## src/rtl/imem_loader_pkg.sv

```systemverilog
// Shared types for the boot-time instruction-memory loader.
package imem_loader_pkg;

    localparam int CNT_WIDTH = 16;

    typedef enum logic [2:0] {
        ST_HDR0,
        ST_HDR1,
        ST_DATA,
        ST_CSUM,
        ST_DONE,
        ST_ERR
    } state_t;

endpackage

```

## src/rtl/imem_loader_if.sv

```systemverilog
// Byte-stream (valid/ready) and instruction-memory write-port bundles.
interface byte_stream_if;
    logic       rx_valid;
    logic [7:0] rx_data;
    logic       rx_ready;

    modport master (output rx_valid, output rx_data, input rx_ready);
    modport slave  (input rx_valid, input rx_data, output rx_ready);
endinterface

interface imem_wr_if #(parameter int ADDR_WIDTH = 8);
    logic                  imem_we;
    logic [ADDR_WIDTH-1:0] imem_waddr;
    logic [31:0]           imem_wdata;

    modport master (output imem_we, output imem_waddr, output imem_wdata);
    modport slave  (input imem_we, input imem_waddr, input imem_wdata);
endinterface

```

## src/rtl/imem_loader_word_packer.sv

```systemverilog
// Little-endian byte-to-word packer; the full word is presented combinationally
// alongside the 4th byte so the caller can register it on the same edge.
module loader_word_packer (
    input  logic        clk,
    input  logic        rst,
    input  logic [1:0]  i_idx,
    input  logic [7:0]  i_byte,
    input  logic        i_acc,
    input  logic        i_clr,
    output logic [31:0] o_word,
    output logic        o_word_done
);

    logic [23:0] r_lo;

    always_ff @(posedge clk) begin
        if (rst || i_clr) begin
            r_lo <= '0;
        end else if (i_acc) begin
            case (i_idx)
                2'd0:    r_lo[7:0]   <= i_byte;
                2'd1:    r_lo[15:8]  <= i_byte;
                2'd2:    r_lo[23:16] <= i_byte;
                default: r_lo        <= r_lo;
            endcase
        end
    end

    // Lane 3 is never stored: it is only needed on the completing edge.
    assign o_word      = {i_byte, r_lo};
    assign o_word_done = i_acc && (i_idx == 2'd3);

endmodule

```

## src/rtl/imem_loader.sv

```systemverilog
// Loads a length-prefixed, XOR-checksummed image into imem; holds the core in reset until verified.
// Accepts one byte per cycle in HDR0..CSUM (ready from state only); write port and status are registered.
module imem_loader
    import imem_loader_pkg::*;
#(
    parameter int ADDR_WIDTH = 8
) (
    input  logic          clk,
    input  logic          rst,
    byte_stream_if.slave  rx,
    imem_wr_if.master     imem,
    output logic          core_rst,
    output logic          done,
    output logic          err
);

    localparam logic [CNT_WIDTH:0] MAX_WORDS = {{CNT_WIDTH{1'b0}}, 1'b1} << ADDR_WIDTH;

    state_t                r_state;
    state_t                w_next;
    logic                  w_rdy;
    logic                  w_acc;
    logic [CNT_WIDTH-1:0]  w_cnt;
    logic [CNT_WIDTH-1:0]  r_cnt;
    logic [CNT_WIDTH-1:0]  r_widx;
    logic [1:0]            r_bidx;
    logic [7:0]            r_xor;
    logic                  r_we;
    logic [ADDR_WIDTH-1:0] r_waddr;
    logic [31:0]           r_wdata;
    logic [31:0]           w_word;
    logic                  w_word_done;
    logic                  w_last_word;
    logic                  r_core_rst;
    logic                  r_done;
    logic                  r_err;

    assign w_rdy       = (r_state == ST_HDR0) || (r_state == ST_HDR1) ||
                         (r_state == ST_DATA) || (r_state == ST_CSUM);
    assign w_acc       = rx.rx_valid && w_rdy;
    assign w_cnt       = {rx.rx_data, r_cnt[7:0]};
    assign w_last_word = (r_widx == (r_cnt - 16'd1));

    loader_word_packer u_packer (
        .clk         (clk),
        .rst         (rst),
        .i_idx       (r_bidx),
        .i_byte      (rx.rx_data),
        .i_acc       (w_acc && (r_state == ST_DATA)),
        .i_clr       (r_state != ST_DATA),
        .o_word      (w_word),
        .o_word_done (w_word_done)
    );

    always_ff @(posedge clk) begin
        if (rst) r_state <= ST_HDR0;
        else     r_state <= w_next;
    end

    always_comb begin
        w_next = r_state;
        case (r_state)
            ST_HDR0: if (w_acc) w_next = ST_HDR1;
            ST_HDR1: begin
                if (w_acc) begin
                    if ({1'b0, w_cnt} > MAX_WORDS) w_next = ST_ERR;
                    else if (w_cnt == '0)          w_next = ST_CSUM;
                    else                           w_next = ST_DATA;
                end
            end
            ST_DATA: if (w_word_done && w_last_word) w_next = ST_CSUM;
            ST_CSUM: if (w_acc) w_next = (rx.rx_data == r_xor) ? ST_DONE : ST_ERR;
            default: w_next = r_state;
        endcase
    end

    always_ff @(posedge clk) begin
        if (rst) begin
            r_cnt      <= '0;
            r_widx     <= '0;
            r_bidx     <= '0;
            r_xor      <= '0;
            r_we       <= 1'b0;
            r_waddr    <= '0;
            r_wdata    <= '0;
            r_core_rst <= 1'b1;
            r_done     <= 1'b0;
            r_err      <= 1'b0;
        end else begin
            r_we <= 1'b0;
            if (w_acc) r_xor <= r_xor ^ rx.rx_data;
            case (r_state)
                ST_HDR0: if (w_acc) r_cnt[7:0] <= rx.rx_data;
                ST_HDR1: begin
                    if (w_acc) begin
                        r_cnt[15:8] <= rx.rx_data;
                        r_widx      <= '0;
                        r_bidx      <= '0;
                    end
                end
                ST_DATA: begin
                    if (w_acc) r_bidx <= r_bidx + 2'd1;
                    if (w_word_done) begin
                        r_we    <= 1'b1;
                        r_waddr <= r_widx[ADDR_WIDTH-1:0];
                        r_wdata <= w_word;
                        r_widx  <= r_widx + 16'd1;
                    end
                end
                default: ;
            endcase
            // Status follows the next state so it moves on the deciding edge.
            r_done     <= (w_next == ST_DONE);
            r_err      <= (w_next == ST_ERR);
            r_core_rst <= (w_next != ST_DONE);
        end
    end

    assign rx.rx_ready     = w_rdy;
    assign imem.imem_we    = r_we;
    assign imem.imem_waddr = r_waddr;
    assign imem.imem_wdata = r_wdata;
    assign core_rst        = r_core_rst;
    assign done            = r_done;
    assign err             = r_err;

endmodule

```

## src/flat_wrapper.sv

```systemverilog
// flat-port wrapper written by rule: the top's interface ports become plain ports
module imem_loader_flat import imem_loader_pkg::*;
#(
    parameter int ADDR_WIDTH = 8
)
  (clk, rst, core_rst, done, err, rx_rx_valid, rx_rx_data, rx_rx_ready, imem_imem_we, imem_imem_waddr, imem_imem_wdata);
  byte_stream_if rx_i ();
  imem_wr_if #(.ADDR_WIDTH(ADDR_WIDTH)) imem_i ();
  input  logic clk;
  input  logic rst;
  output logic core_rst;
  output logic done;
  output logic err;
  input wire logic [$bits(rx_i.rx_valid)-1:0] rx_rx_valid;
  input wire logic [$bits(rx_i.rx_data)-1:0] rx_rx_data;
  output wire logic [$bits(rx_i.rx_ready)-1:0] rx_rx_ready;
  output wire logic [$bits(imem_i.imem_we)-1:0] imem_imem_we;
  output wire logic [$bits(imem_i.imem_waddr)-1:0] imem_imem_waddr;
  output wire logic [$bits(imem_i.imem_wdata)-1:0] imem_imem_wdata;
  assign rx_i.rx_valid = rx_rx_valid;
  assign rx_i.rx_data = rx_rx_data;
  assign rx_rx_ready = rx_i.rx_ready;
  assign imem_imem_we = imem_i.imem_we;
  assign imem_imem_waddr = imem_i.imem_waddr;
  assign imem_imem_wdata = imem_i.imem_wdata;
  imem_loader #(.ADDR_WIDTH(ADDR_WIDTH)) u_core (.clk(clk), .rst(rst), .rx(rx_i), .imem(imem_i), .core_rst(core_rst), .done(done), .err(err));
endmodule
```

## config.mk

```make
export PLATFORM = ihp-sg13g2
export DESIGN_NAME = imem_loader_flat
export DESIGN_NICKNAME = d
export VERILOG_FILES = /design/src/rtl/imem_loader_pkg.sv /design/src/rtl/imem_loader_if.sv /design/src/rtl/imem_loader_word_packer.sv /design/src/rtl/imem_loader.sv /design/src/flat_wrapper.sv
export SDC_FILE = /design/constraint.sdc
export NUM_CORES = 1
export LEC_CHECK = 0
export ABC_CLOCK_PERIOD_IN_PS = 1500
export BUFFER_PORTS_ARGS = -buffer_cell sg13g2_buf_1
export CAP_MARGIN = 20
export CORE_MARGIN = 25
export CORE_UTILIZATION = 50
export CTS_BUF_LIST = sg13g2_buf_4 sg13g2_buf_8 sg13g2_buf_16
export DETAILED_ROUTE_END_ITERATION = 10
export GPL_ROUTABILITY_DRIVEN = 0
export PLACE_DENSITY = 0.76
export SLEW_MARGIN = 15
export SYNTH_ARGS = -nofsm -noshare
export SYNTH_HDL_FRONTEND = slang
export SYNTH_SLANG_ARGS = --single-unit
export TNS_END_PERCENT = 50
```

## constraint.sdc

```tcl
create_clock -name clk -period 1.5 [get_ports clk]
set_input_delay 0 -clock clk [delete_from_list [all_inputs] [get_ports clk]]
set_output_delay 0 -clock clk [all_outputs]
set_load 0.01 [all_outputs]
```

==> run metrics, run 1 <==
Finished Cell Area 0.0132 sq mm; failing checks max-fanout violations; Iteration-0 DRC Markers 277; Ys Warns 1; GRT Max-Usage Layer Metal2; largest net degree at the start of global routing 17; Lkg Pwr 504 nW; Placed Area 0.0114 sq mm; Most used DFF post-synth dfrbpq_1; HPWL after detailed placement 14.7 mm; Synth cell types 33; vias 4818; Total Routed Length 19.7 mm; Routed WL per cell 22.6 um; global-route wire length before repair about 31 mm; power density over cell area slightly below 700 mW/mm^2; crit path kind flop to flop; final core utilization 0.663; DRC errors left 0; multi-input combinational cell area 0.00423 sq mm; Layout area overhead 28.9%; maximum vdd drop 20.6 mV; Nets 870; crit end category flop; GRT Overall Usage 0.0734; chip height 193 um; diode count 0; Final period util 0.926; share of cells above drive strength 1 0.0711; CTS Buf Count 49; delay of the slowest critical-path stage about 320 ps; core area around 0.020 sq mm; CP top delay family simple AND/OR/NAND/NOR gates; max-slew violation count 0; initial core utilization 0.515; Synth Cell Area 0.0103 sq mm; port bufs 55; FF+latch count, synth 113; Final Critical Period 1390 ps; hold wc startpoint rx_rx_valid; Metal3 Track Usage GR 0.106; Slew @ Worst Pin 343 ps; drt pass-1 iters 4; max_slew headroom 0.863; CTS tree done; Hold WC Path Type input pin to flop; CP Buf/Inv Count 0; Metal4 global-route usage 0.00193; GRT overflow 0; Crit path required time roughly 1700 ps; die width 193 um; number of global-route vias before repair between 4000 and 5000; Max-Cap Viols 0; CTS Buffer Depth 3; final setup violating endpoints 0; sequential share of the synthesized area 0.539; initial antenna violation count 0; # IOs 56; Storage cell area 0.00554 sq mm; Final Hold Viols 0; Syn Inst Count 629; # fillers about 950; Hold Path Stages 5; startpoint class of the critical path flop; vias per cell roughly 5.5; CTS root buf buf_8; CTS Sinks 113; Clock Skew 9.87 ps; Skew-Pair Late Insertion Delay 370 ps; CP cell instances nor2b_2 > a21oi_1 > or4_1 > nor4_1 > xnor2_1 > nor2_1; Critical-path top delay cell or4_1; status finished, violations left; Site Rows 37; Worst-path clk slew 20 ps; syn avg cell area ~16 sq um; worst r2r dst u_core.r_widx[13]$_SDFFE_PP0P_; tap cells 0; Worst Path Arrival 1630 ps; R2R Path Start u_core.r_state[1]$_SDFF_PP0_; Fmax 0.720 GHz; DRT antenna net count 0; max-fanout violation count 1; r2r worst-path depth 6; H-tree depth 5; Die ar. roughly 0.037 sq mm; CP Max Fanout 8; Hold Crit Endpoint u_core.r_state[2]$_SDFF_PP0_; Metal2 Track Usage GR 0.196; flop-to-flop setup slack around 110 ps
-- worst max path at each step --
stage,from,to,slack (ps),cells past startpoint
3_3_place_gp,u_core.r_state[1]$_SDFF_PP0_,u_core.r_widx[15]$_SDFFE_PP0P_,180,6
6_report,u_core.r_state[1]$_SDFF_PP0_,u_core.r_widx[13]$_SDFFE_PP0P_,110,6
3_5_place_dp,u_core.r_state[1]$_SDFF_PP0_,u_core.r_widx[15]$_SDFFE_PP0P_,110,6
5_1_grt,u_core.r_cnt[0]$_SDFFE_PP0P_,u_core.r_state[0]$_SDFF_PP0_,-7,6
2_1_floorplan,u_core.r_cnt[0]$_SDFFE_PP0P_,u_core.r_state[0]$_SDFF_PP0_,250,7
4_1_cts,u_core.r_state[1]$_SDFF_PP0_,u_core.r_widx[15]$_SDFFE_PP0P_,80,6
-- Yosys cell counts, types with 2 or more instances --
master / count / area (sq um)
a21o_1: 5 / 63.5
a21oi_1: 78 / 708
a221oi_1: 2 / 29.0
a22oi_1: 2 / 21.7
and2_1: 6 / 54.4
and4_1: 2 / 29.0
buf_1: 44 / 319
buf_2: 4 / 36.3
buf_4: 2 / 29.0
buf_8: 2 / 47.2
dfrbpq_1: 113 / 5540
inv_1: 12 / 65.3
mux2_1: 12 / 218
nand2_1: 168 / 1220
nand2b_1: 6 / 54.4
nand3_1: 7 / 63.5
nand3b_1: 2 / 25.4
nand4_1: 9 / 98.0
nor2_1: 40 / 290
nor2b_1: 20 / 181
nor3_1: 15 / 136
nor3_2: 3 / 49.0
nor4_1: 11 / 120
o21ai_1: 7 / 63.5
or2_1: 2 / 18.1
or3_1: 2 / 25.4
or4_1: 4 / 58.1
xnor2_1: 20 / 290
xor2_1: 25 / 363
-- layout by cell type (no fill, tap or decap), drive strengths merged --
cell           n
a21o           5
a21oi         78
a221oi         2
a22oi          2
and2           6
and4           2
buf          159
dfrbpq       113
dlygate4sd3    9
inv           27
mux2          12
nand2        168
nand2b         6
nand3          7
nand3b         2
nand4          9
nor2          41
nor2b         21
nor3          18
nor4          12
o21ai          7
or2            2
or3            2
or4            4
tiehi        113
xnor2         20
xor2          25
-- flip-flops by register name, summed over array words and instances (netlist names) --
name	flops
u_core.err	1
u_core.r_bidx	2
u_core.u_packer.r_lo	24
u_core.r_widx	16
u_core.imem.imem_wdata	32
u_core.r_state	3
u_core.done	1
u_core.imem.imem_waddr	8
u_core.core_rst	1
u_core.r_xor	8
u_core.r_cnt	16
u_core.imem.imem_we	1
-- routing by layer --
layer   wire length, um  share of wire
Metal2            11100           0.56
Metal3             7910           0.40
Metal4              694          0.035
Metal5                7        0.00036
-- what timing repair did --
action | CTS | global route
setup buffers | 0 | 5
resized for setup | 0 | 1
setup endpoints to repair | 0 | 2
hold buffers | 9 | 0
endpoints found under the hold margin | 21 | 0
-- worst reg2reg max path, delay by kind of cell (launching register included) --
| family | cells | stage delay, ps |
|---|---|---|
| AND/OR/NAND/NOR | 4 | 750 |
| flip-flops | 1 | 230 |
| AO/OA/AOI/OAI | 1 | 150 |
| XOR/XNOR | 1 | 140 |
-- area by class of cell --
class                      count  area share
clock buffer                  49       0.114
clock inverter                15     0.00617
inverter                      12     0.00494
multi-input combinational    451       0.320
sequential                   113       0.419
tie                          113      0.0620
timing repair buffer         119      0.0745
-- report_power, final --
part	total (W)	switching, W	internal (W)
Sequential	0.00418	0.0000304	0.00415
Clock	0.00443	0.00125	0.00318
Combinational	0.000376	0.000230	0.000146
-- cells by family (layout without fill, tap and decap cells) --
family / Yosys count / count (layout) / synth area share
muxes: 12 / 12 / 0.0212
and+or+nand+nor: 300 / 300 / 0.240
buffers and inverters: 64 / 195 / 0.0484
AOI/OAI and AO/OA: 94 / 94 / 0.0863
xor gates and xnor gates: 45 / 45 / 0.0636
DFF: 113 / 113 / 0.539
other: 1 / 113 / 0.000707
-- per-stage QoR --
stage	TNS [ps]	hold slack (ps)	setup WS (ps)	cells	total power, W
floorplan	0	167	248	741	0.00446
global placement	0	211	179	794	0.00453
detailed placement	0	216	106	794	0.00454
CTS	0	105	80.7	867	0.00899
global route	-6.95	152	-6.95	872	0.00924
finish	0	120	112	872	0.00898
Power figures use the tool's default switching activity.
==> run 2, diff against run 1 <==
REMOVE_ABC_BUFFERS = 1   (was unset)
==> run 2 against run 1 <==
- clock skew shrank 1.9 ps
- maximum frequency increased by 0.38%
- utilization decreased by 0.36 points
- global-route usage down 0.13 points
- critical path depth stayed put
- sequential share of layout area is 0.23 points higher
- worst setup slack better by 5.2 ps
- flip-flop and latch count is the same
- critical path type unchanged
- the run still ends with max-fanout violations unresolved
- largest power group unchanged
- count of clock-buffer cells in the layout is the same
==> run metrics, run 2 (synthesis gave the netlist of run 1 again) <==
final setup violating endpoints 0 (unchanged); Skew-Pair Late Insertion Delay 370 ps (about the same); initial core utilization 0.515 (unchanged); CTS Buffer Depth 3 (unchanged); Hold WC Path Type input pin to flop; Max-Cap Viols 0 (unchanged); Final Critical Period 1380 ps (-5.22 ps); CTS Sinks 113 (unchanged); hold slack 63.3 ps (-56.2 ps); crit path kind flop to flop; maximum vdd drop 17.1 mV (-17%); multi-input combinational cell area 0.00423 sq mm (-0.17%); CP Max Fanout 7 (-1); pre-CTS setup slack 97.0 ps (-8.96 ps); Crit path required time 1740 ps (about the same); drt pass-1 iters 4 (unchanged); # IOs 56 (unchanged); final setup margin 117 ps (+5.22 ps); CTS tree done; status finished, violations left; max-fanout violation count 1 (unchanged); DRC errors left 0 (unchanged); largest net degree at the start of global routing 17 (unchanged); number of global-route vias before repair 4854 (+0.29%); Slew @ Worst Pin 312 ps (-31.3 ps); Storage cell area 0.00554 sq mm (unchanged); initial antenna violation count 0 (unchanged); GRT overflow 0 (unchanged); Die ar. 0.0374 sq mm (unchanged); port bufs 55 (unchanged); H-tree depth 5 (unchanged); Worst Path Arrival 1620 ps (about the same); die width 193 um (unchanged); Iteration-0 DRC Markers 234 (-16%); max-slew violation count 0 (unchanged); unrepaired setup endpoints after global routing false; diode count 0 (unchanged); max reg flops 32 (unchanged); Nets 865 (-0.57%); DRT antenna net count 0 (unchanged); Final period util 0.922 (-0.00348); chip height 193 um (unchanged); Total Routed Length 19.2 mm (-2.4%); Fmax 0.723 GHz (+0.38%); CTS Buf Count 49 (unchanged); Lkg Pwr 506 nW (+0.53%); crit end category flop; power density over cell area 680 mW/mm^2 (+0.17%); vias per cell 5.44 (-1.5%); Layout area overhead 28.2%; fin cells 867 (-0.57%); Cells after DPL 794 (unchanged); failing checks max-fanout violations; flop-to-flop setup slack 120 ps (about the same); tap cells 0 (unchanged); vias 4719 (-2.1%); Site Rows 37 (unchanged); core area 0.0199 sq mm (unchanged); Clock Skew 7.98 ps (-1.89 ps); startpoint class of the critical path flop; global-route wire length before repair 31.0 mm (-1.4%); Final Hold Viols 0 (unchanged); share of cells above drive strength 1 0.0681 (-0.00305); Worst-path clk slew 20 ps (about the same); # fillers 964 (+1.7%); CTS root buf buf_8; most frequent cells in the layout nand2_1 (167), dfrbpq_1 (113), tiehi (113), buf_1 (103), a21oi_1 (78); GRT Overall Usage 0.0721 (-0.00127); Routed WL per cell 22.1 um (-1.9%); HPWL after detailed placement 14.4 mm (-2.2%); commonest non-fill, non-tap cell in the layout nand2_1; max_slew headroom 0.876 (+0.0125)
-- run 2: cell types whose count changed in the layout (fill, tap and decap cells not counted), sizes merged --
cell,change
buf,-4
dlygate4sd3,-1
-- run 2: area by class of cell --
| type | instances | area share |
|---|---|---|
| timing repair buffer | 114 | 0.0699 |
| inverter | 12 | 0.00497 |
| tie | 113 | 0.0623 |
| clock buffer | 49 | 0.114 |
| sequential | 113 | 0.421 |
| multi-input combinational | 451 | 0.321 |
| clock inverter | 15 | 0.00621 |
-- run 2: power by group --
part	internal, W	switching [W]
Combinational	0.000136	0.000217
Clock	0.00318	0.00123
Sequential	0.00415	0.0000357
Total	0.00747	0.00148
-- run 2: critical path, stage by stage (launching register included) --
cell	delay, ps
dfrbpq_1	240
nor2b_2	200
a21oi_1	130
or4_1	310
nor4_1	200
xnor2_1	140
nor2_1	50
-- run 2: layer usage --
layer   global-route usage  vias to the layer above  part of all wire  wire (um)
Metal5                   0                        -            0.0023         44
Metal4            0.000846                        3             0.028        538
Metal3               0.106                      103              0.41       7810
Metal2               0.190                     2113              0.56      10800
Metal1                   -                     2500                 -          -
-- run 2: timing repair --
item                                    CTS  global route
resized for setup                         0             1
endpoints found under the setup margin    0             2
setup buffers                             0             1
hold buffers                              8             0
endpoints found under the hold margin    20             0
-- run 2: through the flow --
stage	cell area (sq um)	total power (W)	utilization	setup TNS, ps
floorplan	10600	0.00441	-	-15360
global placement	11400	0.00453	0.573	0
detailed placement	11400	0.00454	0.573	0
CTS	13100	0.00897	0.659	0
global route	13200	0.00920	0.660	0
finish	13200	0.00895	0.660	0
-- run 2: worst paths after layout --
path | from | end | cells after the start
setup reg to reg | u_core.r_state[1]$_SDFF_PP0_ | u_core.r_widx[13]$_SDFFE_PP0P_ | 6
setup / recovery | u_core.r_state[1]$_SDFF_PP0_ | u_core.r_widx[13]$_SDFFE_PP0P_ | 6
hold reg to reg | u_core.imem.imem_waddr[5]$_SDFFE_PP0P_ | u_core.imem.imem_waddr[5]$_SDFFE_PP0P_ | 2
hold / removal | rx_rx_data[3] | u_core.imem.imem_wdata[27]$_SDFFE_PP0P_ | 4
==> run 3, diff against run 2 <==
ABC_CLOCK_PERIOD_IN_PS = 1300   (was 1500)
CORE_ASPECT_RATIO = 0.5   (was unset)
SLEW_MARGIN = 25   (was 15)
clock period = 1.3 ns   (was 1.5 ns; I/O delays follow)
==> run 3 against run 2 <==
- the run ends with max-fanout violations, negative setup slack unresolved
- combinational power is 30% higher
- highest routed layer unchanged
- non-clock buffer count is 40 higher
- flip-flop and latch count stayed put
- largest cell class unchanged
==> run metrics, run 3 (synthesis gave the netlist of run 1 again) <==
Lkg Pwr 486 nW (-3.9%); core area 0.0199 sq mm (-0.39%); r2r worst-path depth 7 (+1); vias 4871 (+3.2%); final setup margin -51.3 ps (-168 ps); unrepaired setup endpoints after global routing true; Slew @ Worst Pin 351 ps (+39.6 ps); Worst-path clk slew 20 ps (about the same); hold slack 48.0 ps (-15.3 ps); vias per cell 5.37 (-1.3%); Hold Path Stages 4 (unchanged); chip height 151 um (-22%); H-tree depth 5 (unchanged); most frequent cells in the layout nand2_1 (166), buf_1 (122), tiehi (113), dfrbpq_1 (107), a21oi_1 (78); Total Routed Length 20.6 mm (+7.4%); drt pass-1 iters 4 (unchanged); failing checks max-fanout violations, negative setup slack; max-fanout violation count 1 (unchanged); commonest non-fill, non-tap cell in the layout nand2_1; status finished, violations left; final setup violating endpoints 1 (+1); global-route wire length before repair 32.7 mm (+5.4%); worst r2r dst u_core.r_state[0]$_SDFF_PP0_; DRT antenna net count 0 (unchanged); max_slew headroom 0.860 (-0.0158); Nets 905 (+4.6%); Site Rows 26 (-30%); maximum vdd drop 9.93 mV (-42%); diode count 0 (unchanged); largest net degree at the start of global routing 17 (unchanged); max-slew violation count 0 (unchanged); Psw 0.00173 W (+16%); final core utilization 0.686 (+0.0258); Worst Path Arrival 1580 ps (-40 ps); hold wc startpoint rx_rx_data[3]; switching share of total power 0.166 (+0.000722); tap cells 0 (unchanged); Cells after DPL 816 (+2.8%); Routed WL per cell 22.7 um (+2.6%); pre-CTS setup slack -58.3 ps (-155 ps); # IOs 56 (unchanged); Placed Area 0.0116 sq mm (+1.3%); Die ar. 0.0382 sq mm (+2.3%); share of cells above drive strength 1 0.110 (+0.0422); initial antenna violation count 0 (unchanged); crit path kind flop to flop; GRT overflow 0 (unchanged); Layout area overhead 32.7%; Final period util 1.04 (+0.117); Storage cell area 0.00555 sq mm (+0.20%); port bufs 55 (unchanged); Final Critical Period 1350 ps (-31.8 ps); HPWL after detailed placement 14.8 mm (+2.5%); max reg flops 32 (unchanged); CTS Buffer Depth 3 (unchanged); power density over cell area 762 mW/mm^2 (+12%); CTS Buf Count 49 (unchanged); Iteration-0 DRC Markers 275 (+18%); cell internal pwr 0.00865 W (+16%); crit end category flop; Finished Cell Area 0.0136 sq mm (+3.5%); startpoint class of the critical path flop; CTS tree done; multi-input combinational cell area 0.00434 sq mm (+2.6%); Seq pwr share 0.465 (-0.002); Crit path required time 1530 ps (-210 ps); Hold WC Path Type input pin to flop; Final Hold Viols 0 (unchanged); die width 253 um (+31%); DRC errors left 0 (unchanged); CTS root buf buf_8; Max-Cap Viols 0 (unchanged); CTS Sinks 113 (unchanged); initial core utilization 0.517 (+0.00202); GRT Overall Usage 0.0707 (-0.00135); Clock power frac 0.491 (-0.002); # fillers 876 (-9.1%); Fmax 0.740 GHz (+2.4%); fin cells 907 (+4.6%); Hold Crit Endpoint u_core.u_packer.r_lo[19]$_SDFFE_PP0P_; flop-to-flop setup slack -50 ps (-170 ps); Clock Skew 10.6 ps (+2.67 ps); Comb power frac 0.044 (+0.005); Skew-Pair Late Insertion Delay 370 ps (about the same); CP Max Fanout 6 (-1); number of global-route vias before repair 4956 (+2.1%); R2R Path Start u_core.r_cnt[0]$_SDFFE_PP0P_
## run 3: metal layers
metal	vias to the layer above	part of all wire	routed length (um)	track usage
Metal5	-	0.0054	112	0.000798
Metal1	2579	-	-	-
Metal2	2176	0.56	11600	0.184
Metal4	10	0.031	644	0.000334
Metal3	106	0.40	8230	0.106
## run 3: power groups by stage
| stage | clock [W] | sequential, W | combinational (W) |
|---|---|---|---|
| after floorplan | 0 | 0.00485 | 0.000241 |
| after global placement | 0 | 0.00485 | 0.000382 |
| after detailed placement | 0 | 0.00485 | 0.000392 |
| after CTS | 0.00512 | 0.00482 | 0.000424 |
| after global routing | 0.00534 | 0.00482 | 0.000510 |
| final | 0.00509 | 0.00482 | 0.000460 |
## run 3: per-stage QoR
step	TNS (ps)	total power, W
6_report	-51.3	0.0104
5_1_grt	-244	0.0107
4_1_cts	0	0.0104
3_5_place_dp	-71.4	0.00525
3_3_place_gp	-53.9	0.00523
2_1_floorplan	-26510	0.00509
## run 3: cell type report
type,instances,area share
Clock inverter,15,0.00600
Timing Repair Buffer,154,0.0925
Tie cell,113,0.0602
Multi-Input combinational cell,451,0.319
Clock buffer,49,0.110
Sequential cell,113,0.407
Inverter,12,0.00480
## run 3: critical path, stage by stage, from the launching register on
cell and delay [ps]:
dfrbpq_2 200, or4_1 250, buf_2 100, nor3_2 90
mux2_1 120, and4_1 150, nand4_1 180, a21oi_1 130
## run 3: how the worst max path moves through the flow
| stage | start | endpoint | slack (ps) | cells past startpoint |
|---|---|---|---|---|
| 5_1_grt | u_core.r_widx[2]$_SDFFE_PP0P_ | u_core.r_widx[11]$_SDFFE_PP0P_ | -80 | 7 |
| 3_5_place_dp | u_core.r_cnt[1]$_SDFFE_PP0P_ | u_core.r_state[0]$_SDFF_PP0_ | -60 | 6 |
| 2_1_floorplan | u_core.r_state[2]$_SDFF_PP0_ | u_core.r_state[0]$_SDFF_PP0_ | -830 | 6 |
| 3_3_place_gp | u_core.r_cnt[1]$_SDFFE_PP0P_ | u_core.r_state[0]$_SDFF_PP0_ | -50 | 7 |
| 4_1_cts | u_core.r_cnt[0]$_SDFFE_PP0P_ | u_core.r_state[0]$_SDFF_PP0_ | 1 | 7 |
| 6_report | u_core.r_cnt[0]$_SDFFE_PP0P_ | u_core.r_state[0]$_SDFF_PP0_ | -50 | 7 |
## run 3: what timing repair did
item / CTS / global route
hold buffers: 8 / 0
setup buffers: 4 / 15
cloned: 0 / 0
setup endpoints to repair: 3 / 68
endpoints found under the hold margin: 20 / 0
resized for setup: 9 / 24
pin swaps: 6 / 16
